**src/rtl/div_sign_ctrl.sv**
```systemverilog
// div_sign_ctrl
//   Issue/retire stage wrapped around a 32-bit unsigned sequential divider core.
//   Accepts a signed or unsigned operand pair, answers divide-by-zero and
//   INT_MIN/-1 directly, and otherwise feeds operand magnitudes to the core.
//   When the core finishes, the stage sign-corrects the result and holds it
//   on a valid/ready output.
//
// Ports
//   clk, rst                      clock, asynchronous active-high reset
//   in_valid/in_ready             operand handshake (dividend, divisor, is_signed)
//   core_start/core_x/core_y      start level and operand magnitudes to the core
//   core_done/core_quotient/
//   core_remainder                core completion level and unsigned results
//   out_valid/out_ready           result handshake (quotient, remainder, flags)
//   div_by_zero/overflow/timeout  mutually exclusive result flags
//   busy                          high whenever an operation is in flight
module div_sign_ctrl #(
   parameter int TIMEOUT_CYCLES = 1023,
   parameter int CNT_W          = 10
) (
   input  logic        clk,
   input  logic        rst,
   input  logic        in_valid,
   output logic        in_ready,
   input  logic [31:0] dividend,
   input  logic [31:0] divisor,
   input  logic        is_signed,
   output logic        core_start,
   output logic [31:0] core_x,
   output logic [31:0] core_y,
   input  logic        core_done,
   input  logic [31:0] core_quotient,
   input  logic [31:0] core_remainder,
   output logic        out_valid,
   input  logic        out_ready,
   output logic [31:0] quotient,
   output logic [31:0] remainder,
   output logic        div_by_zero,
   output logic        overflow,
   output logic        timeout,
   output logic        busy
);

   typedef enum logic [2:0] {S_IDLE, S_PREP, S_WAIT, S_FIX, S_OUT} state_t;

   localparam logic [CNT_W-1:0] TO_LIM = CNT_W'(TIMEOUT_CYCLES);

   state_t            state, state_nxt;
   logic [31:0]       a_q, b_q;
   logic              s_q;
   logic              neg_q, neg_r;
   logic [31:0]       q_raw, r_raw;
   logic [CNT_W-1:0]  wdog;
   logic              done_q;

   logic accept, done_edge, wd_expire, dz_in, ov_in;

   assign accept    = in_valid & in_ready;
   // done_q follows core_done every cycle, so a level already high when WAIT
   // is entered never looks like an edge.
   assign done_edge = core_done & ~done_q;
   // wdog counts completed WAIT cycles; the op aborts on the cycle that
   // would bring it to TIMEOUT_CYCLES.
   assign wd_expire = (wdog + 1'b1) == TO_LIM;
   assign dz_in     = (divisor == 32'd0);
   assign ov_in     = is_signed & (dividend == 32'h8000_0000) & (divisor == 32'hFFFF_FFFF);

   // state register
   always_ff @(posedge clk or posedge rst) begin
      if (rst) state <= S_IDLE;
      else     state <= state_nxt;
   end

   // next-state logic
   always_comb begin
      state_nxt = state;
      case (state)
         S_IDLE: if (accept) state_nxt = (dz_in | ov_in) ? S_OUT : S_PREP;
         S_PREP: state_nxt = S_WAIT;
         S_WAIT: begin
            if (done_edge)      state_nxt = S_FIX;
            else if (wd_expire) state_nxt = S_OUT;
         end
         S_FIX:  state_nxt = S_OUT;
         S_OUT:  if (out_ready) state_nxt = S_IDLE;
         default: state_nxt = S_IDLE;
      endcase
   end

   // state-decoded outputs; in_ready is gated by rst so every output is 0 in reset
   always_comb begin
      in_ready   = (state == S_IDLE) & ~rst;
      core_start = (state == S_WAIT);
      out_valid  = (state == S_OUT);
      busy       = (state != S_IDLE);
   end

   // datapath
   always_ff @(posedge clk or posedge rst) begin
      if (rst) begin
         a_q         <= '0;
         b_q         <= '0;
         s_q         <= 1'b0;
         neg_q       <= 1'b0;
         neg_r       <= 1'b0;
         q_raw       <= '0;
         r_raw       <= '0;
         wdog        <= '0;
         done_q      <= 1'b0;
         core_x      <= '0;
         core_y      <= '0;
         quotient    <= '0;
         remainder   <= '0;
         div_by_zero <= 1'b0;
         overflow    <= 1'b0;
         timeout     <= 1'b0;
      end else begin
         done_q <= core_done;
         case (state)
            S_IDLE: if (accept) begin
               a_q <= dividend;
               b_q <= divisor;
               s_q <= is_signed;
               if (dz_in) begin
                  quotient    <= 32'hFFFF_FFFF;
                  remainder   <= dividend;
                  div_by_zero <= 1'b1;
               end else if (ov_in) begin
                  quotient    <= 32'h8000_0000;
                  remainder   <= '0;
                  overflow    <= 1'b1;
               end else begin
                  wdog <= '0;
               end
            end
            S_PREP: begin
               // -0x80000000 wraps to itself, which is the correct unsigned 2^31
               core_x <= (s_q & a_q[31]) ? -a_q : a_q;
               core_y <= (s_q & b_q[31]) ? -b_q : b_q;
               neg_q  <= s_q & (a_q[31] ^ b_q[31]);
               neg_r  <= s_q & a_q[31];
            end
            S_WAIT: begin
               wdog <= wdog + 1'b1;
               if (done_edge) begin
                  q_raw <= core_quotient;
                  r_raw <= core_remainder;
               end else if (wd_expire) begin
                  quotient  <= '0;
                  remainder <= '0;
                  timeout   <= 1'b1;
               end
            end
            S_FIX: begin
               quotient  <= neg_q ? -q_raw : q_raw;
               remainder <= neg_r ? -r_raw : r_raw;
            end
            S_OUT: if (out_ready) begin
               div_by_zero <= 1'b0;
               overflow    <= 1'b0;
               timeout     <= 1'b0;
            end
            default: ;
         endcase
      end
   end

endmodule

```
**config.mk**
```make
export PLATFORM = asap7
export DESIGN_NAME = div_sign_ctrl
export DESIGN_NICKNAME = d
export VERILOG_FILES = /design/src/rtl/div_sign_ctrl.sv
export SDC_FILE = /design/constraint.sdc
export NUM_CORES = 1
export LEC_CHECK = 0
export BUFFER_PORTS_ARGS = -buffer_cell BUFx3_ASAP7_75t_R
export CORE_UTILIZATION = 30
export CORNER = WC
export DETAILED_ROUTE_END_ITERATION = 10
export SYNTH_ARGS = -nofsm -noshare
export SYNTH_HDL_FRONTEND = slang
export SYNTH_SLANG_ARGS = --single-unit
```
**constraint.sdc**
```tcl
# times in ps, capacitances in fF
create_clock -name clk -period 3640 [get_ports clk]
set_input_delay 728 -clock clk [delete_from_list [all_inputs] [get_ports clk]]
set_output_delay 728 -clock clk [all_outputs]
set_load 2 [all_outputs]
```
==> flow_metrics.py <==
metrics = {
    "outcome": {
        "run_status": "complete, no violations",
    },
    "setup_path": {
        "critPathSlowestCell": "INVx4",
        "required_ps": 2912,
        "cp.arrival_ps": 903,
        "cpPeakStageDelay_ps": 64,
        "crit_chain": "BUFx3 -> INVx4 -> AND2x2 -> BUFx3",
        "cp-start-kind": "input port",
        "worstPathMaxFanout": 48,
        "critPathCaptureType": "output port",
        "cpMostUsedCell": "BUFx3",
        "path_class": "in -> out",
    },
    "pwr": {
        "cellLeakagePower_nw": 2570,
        "peakVddDrop_v": 0.000644,
        "power_density_nw_per_um2": 1630,
    },
    "routing": {
        "final_antenna_net_count": 0,
        "first_pass_iters": 4,
        "drt_iter0_drc": 278,
        "drc": 0,
        "routedWlPerCell_um": 2.51,
        "wl_mm": 5.86,
        "via_per_inst": 7.08,
        "vias": 16500,
    },
    "floorplan": {
        "die-area_um2": 872,
        "dieWidth_um": 29.5,
        "core_area_um2": 750,
        "start_util_pct": 30.3,
        "ios": 269,
        "fp-row-count": 101,
        "die_y_um": 29.5,
    },
    "worst_hold_path": {
        "hold_path_class": "reg -> reg",
    },
    "synth": {
        "synthesis.area_um2": 227,
        "synth_top_area_share_pct": 46.0,
        "avgSynthCellArea_um2": 0.143,
        "ys_ff_latch": 276,
        "netlist_instances": 1589,
        "synth_commonest_cells": "DFFASRHQNx1 (276), OA21x2 (219), NAND2x1 (214)",
        "ys.flop_type": "DFFASRHQNx1",
        "synth_seq_area_share_pct": 46.0,
        "yosysUniqueCellTypes": 38,
        "async_flop_share_pct": 100,
        "synth_area_leader_cell": "DFFASRHQNx1",
        "synthTopCellsByArea": "DFFASRHQNx1 (46%), OA21x2 (9.8%), NAND2x1 (8.2%)",
        "yosysWarningCount": 1,
        "synth_most_common_cell": "DFFASRHQNx1",
    },
    "sta": {
        "fin_skew_ps": 12.5,
        "period_share_pct": 44.8,
        "finalSetupViolCount": 0,
        "fin_crit_ps": 1631,
        "fmax_mhz": 613,
        "slew_headroom_pct": 15.4,
        "hold-worst-slack_ps": 84.4,
        "finalHoldViolations": 0,
        "rsz0062_at_grt": "false",
        "maxSlewViolCount": 0,
        "fin_setup_tns_ps": 0,
        "worst_pin_slew_ps": 271,
    },
    "grt": {
        "grt_usage_pct": 7.88,
        "grt_start_max_net_pins": 83,
        "overflow": 0,
        "grt_pass1_vias": 14800,
        "grt_pass1_wl_mm": 8.65,
    },
    "clocking": {
        "cts-hold-fix-buffers": 0,
        "cts_buffers": 19,
        "htree_levels": 1,
        "post_cts_resize_count": 0,
        "clkTransAtPathRegs_ps": 22,
        "cts_setup_buffers": 0,
        "cts-root-buf": "BUFx8",
        "clock_sinks": 276,
        "clock_path_buffers": 3,
        "clk_latency_ps": 128,
        "cts_tree": "built",
    },
    "placement": {
        "placed_cell_area_um2": 264,
        "post-dp-hpwl_mm": 4.46,
        "gp_congestion": 0.550,
        "io_buffer_count": 268,
    },
    "finish": {
        "antenna_cells": 0,
        "drive_above_1_share_pct": 34.6,
        "layout-area-overhead-vs-synth_pct": 19.7,
        "final_cell_area_um2": 272,
        "final_nets": 2204,
    },
    "run": {
        "drv_cap": 0,
    },
}
[sequential cells by signal, summed over array words and instances, names as in the netlist]
name         count
core_x          32
div_by_zero      1
a_q             32
state            3
wdog            10
s_q              1
neg_q            1
core_y          32
overflow         1
r_raw           32
q_raw           32
timeout          1
remainder       32
done_q           1
b_q             32
neg_r            1
quotient        32
[kinds of logic after synthesis]
family          share of synthesized area (%)
compound gates                           21.5
simple gates                             19.9
flops                                    46.0
buf+inv                                  6.42
xor+xnor                                 6.14
other cells                            0.0192
[worst max-delay path, delay by kind of cell]
kind	cells	cell delay [ps]
buffers and inverters	3	119
AND/OR/NAND/NOR	1	53
[layer usage]
| metal | share of wire (%) | track usage [%] | wire length, um |
|---|---|---|---|
| M2 | 40 | 18.9 | 2320 |
| M5 | 5.9 | 2.82 | 343 |
| M4 | 8.9 | 2.10 | 520 |
| M3 | 46 | 15.0 | 2680 |
| M7 | 0 | 0 | 0 |
| M6 | 0 | 0 | 0 |
[layout make-up]
class / instances / area [um2]
inverters: 157 / 6.95
fillers: 3665 / 478
tie cells: 276 / 12.1
clock buffers: 27 / 6.91
clock inverters: 6 / 0.758
well taps: 253 / 7.38
repair buffers: 287 / 25.3
flip-flops and latches: 276 / 105
multi-input cells: 1053 / 108
[stage by stage]
stage | util (%) | power (mW) | cells | worst slack [ps]
floorplan | - | 0.339 | 1864 | 647
global placement | 35.3 | 0.384 | 2302 | 2006
detailed placement | 35.3 | 0.386 | 2302 | 2007
CTS | 36.3 | 0.444 | 2335 | 2007
global route | 36.3 | 0.460 | 2335 | 1999
finish | 36.3 | 0.442 | 2335 | 2009
[where the power goes]
part / switching, mW / leakage [nW] / internal [mW]
registers: 0.0373 / 700 / 0.123
logic: 0.0931 / 1710 / 0.128
clock network: 0.0262 / 157 / 0.0316
[worst paths after layout]
| path | depth (start not counted) | to | from | slack, ps |
|---|---|---|---|---|
| worst max-delay path | 4 | in_ready | rst | 2009 |
| worst min-delay path | 1 | remainder[20]$_DFFE_PP0P_ | remainder[20]$_DFFE_PP0P_ | 84 |
| worst max register to register | 9 | quotient[16]$_DFFE_PP0P_ | state[2]$_DFFE_PP0P_ | 2827 |
| worst min register to register | 1 | remainder[20]$_DFFE_PP0P_ | remainder[20]$_DFFE_PP0P_ | 84 |
| max in group asynchronous | 4 | r_raw[13]$_DFFE_PP0P_ | rst | 2660 |
| min in group asynchronous | 2 | wdog[8]$_DFFE_PP0P_ | rst | 638 |
[placed cells by master, fill, tap and decap left out, drive strengths merged, types with 2 or more instances in the layout]
cell,Yosys,routed
NAND2,214,214
NOR2,15,15
DFFASRHQN,276,276
AO22,2,2
OR3,44,44
BUF,102,314
TIEHI,1,276
OA211,5,5
AO21,143,143
AO221,2,2
AOI211,2,2
AOI21,14,14
OR2,9,9
XNOR2,14,14
AND3,56,56
AND5,19,19
INV,157,162
OR5,2,2
OAI21,42,42
OA21,219,219
AND2,69,69
OR4,19,19
AOI221,4,4
AO32,38,38
AND4,41,41
AOI22,4,4
XOR2,73,73
Note: power is estimated with default switching activity, not from simulation.
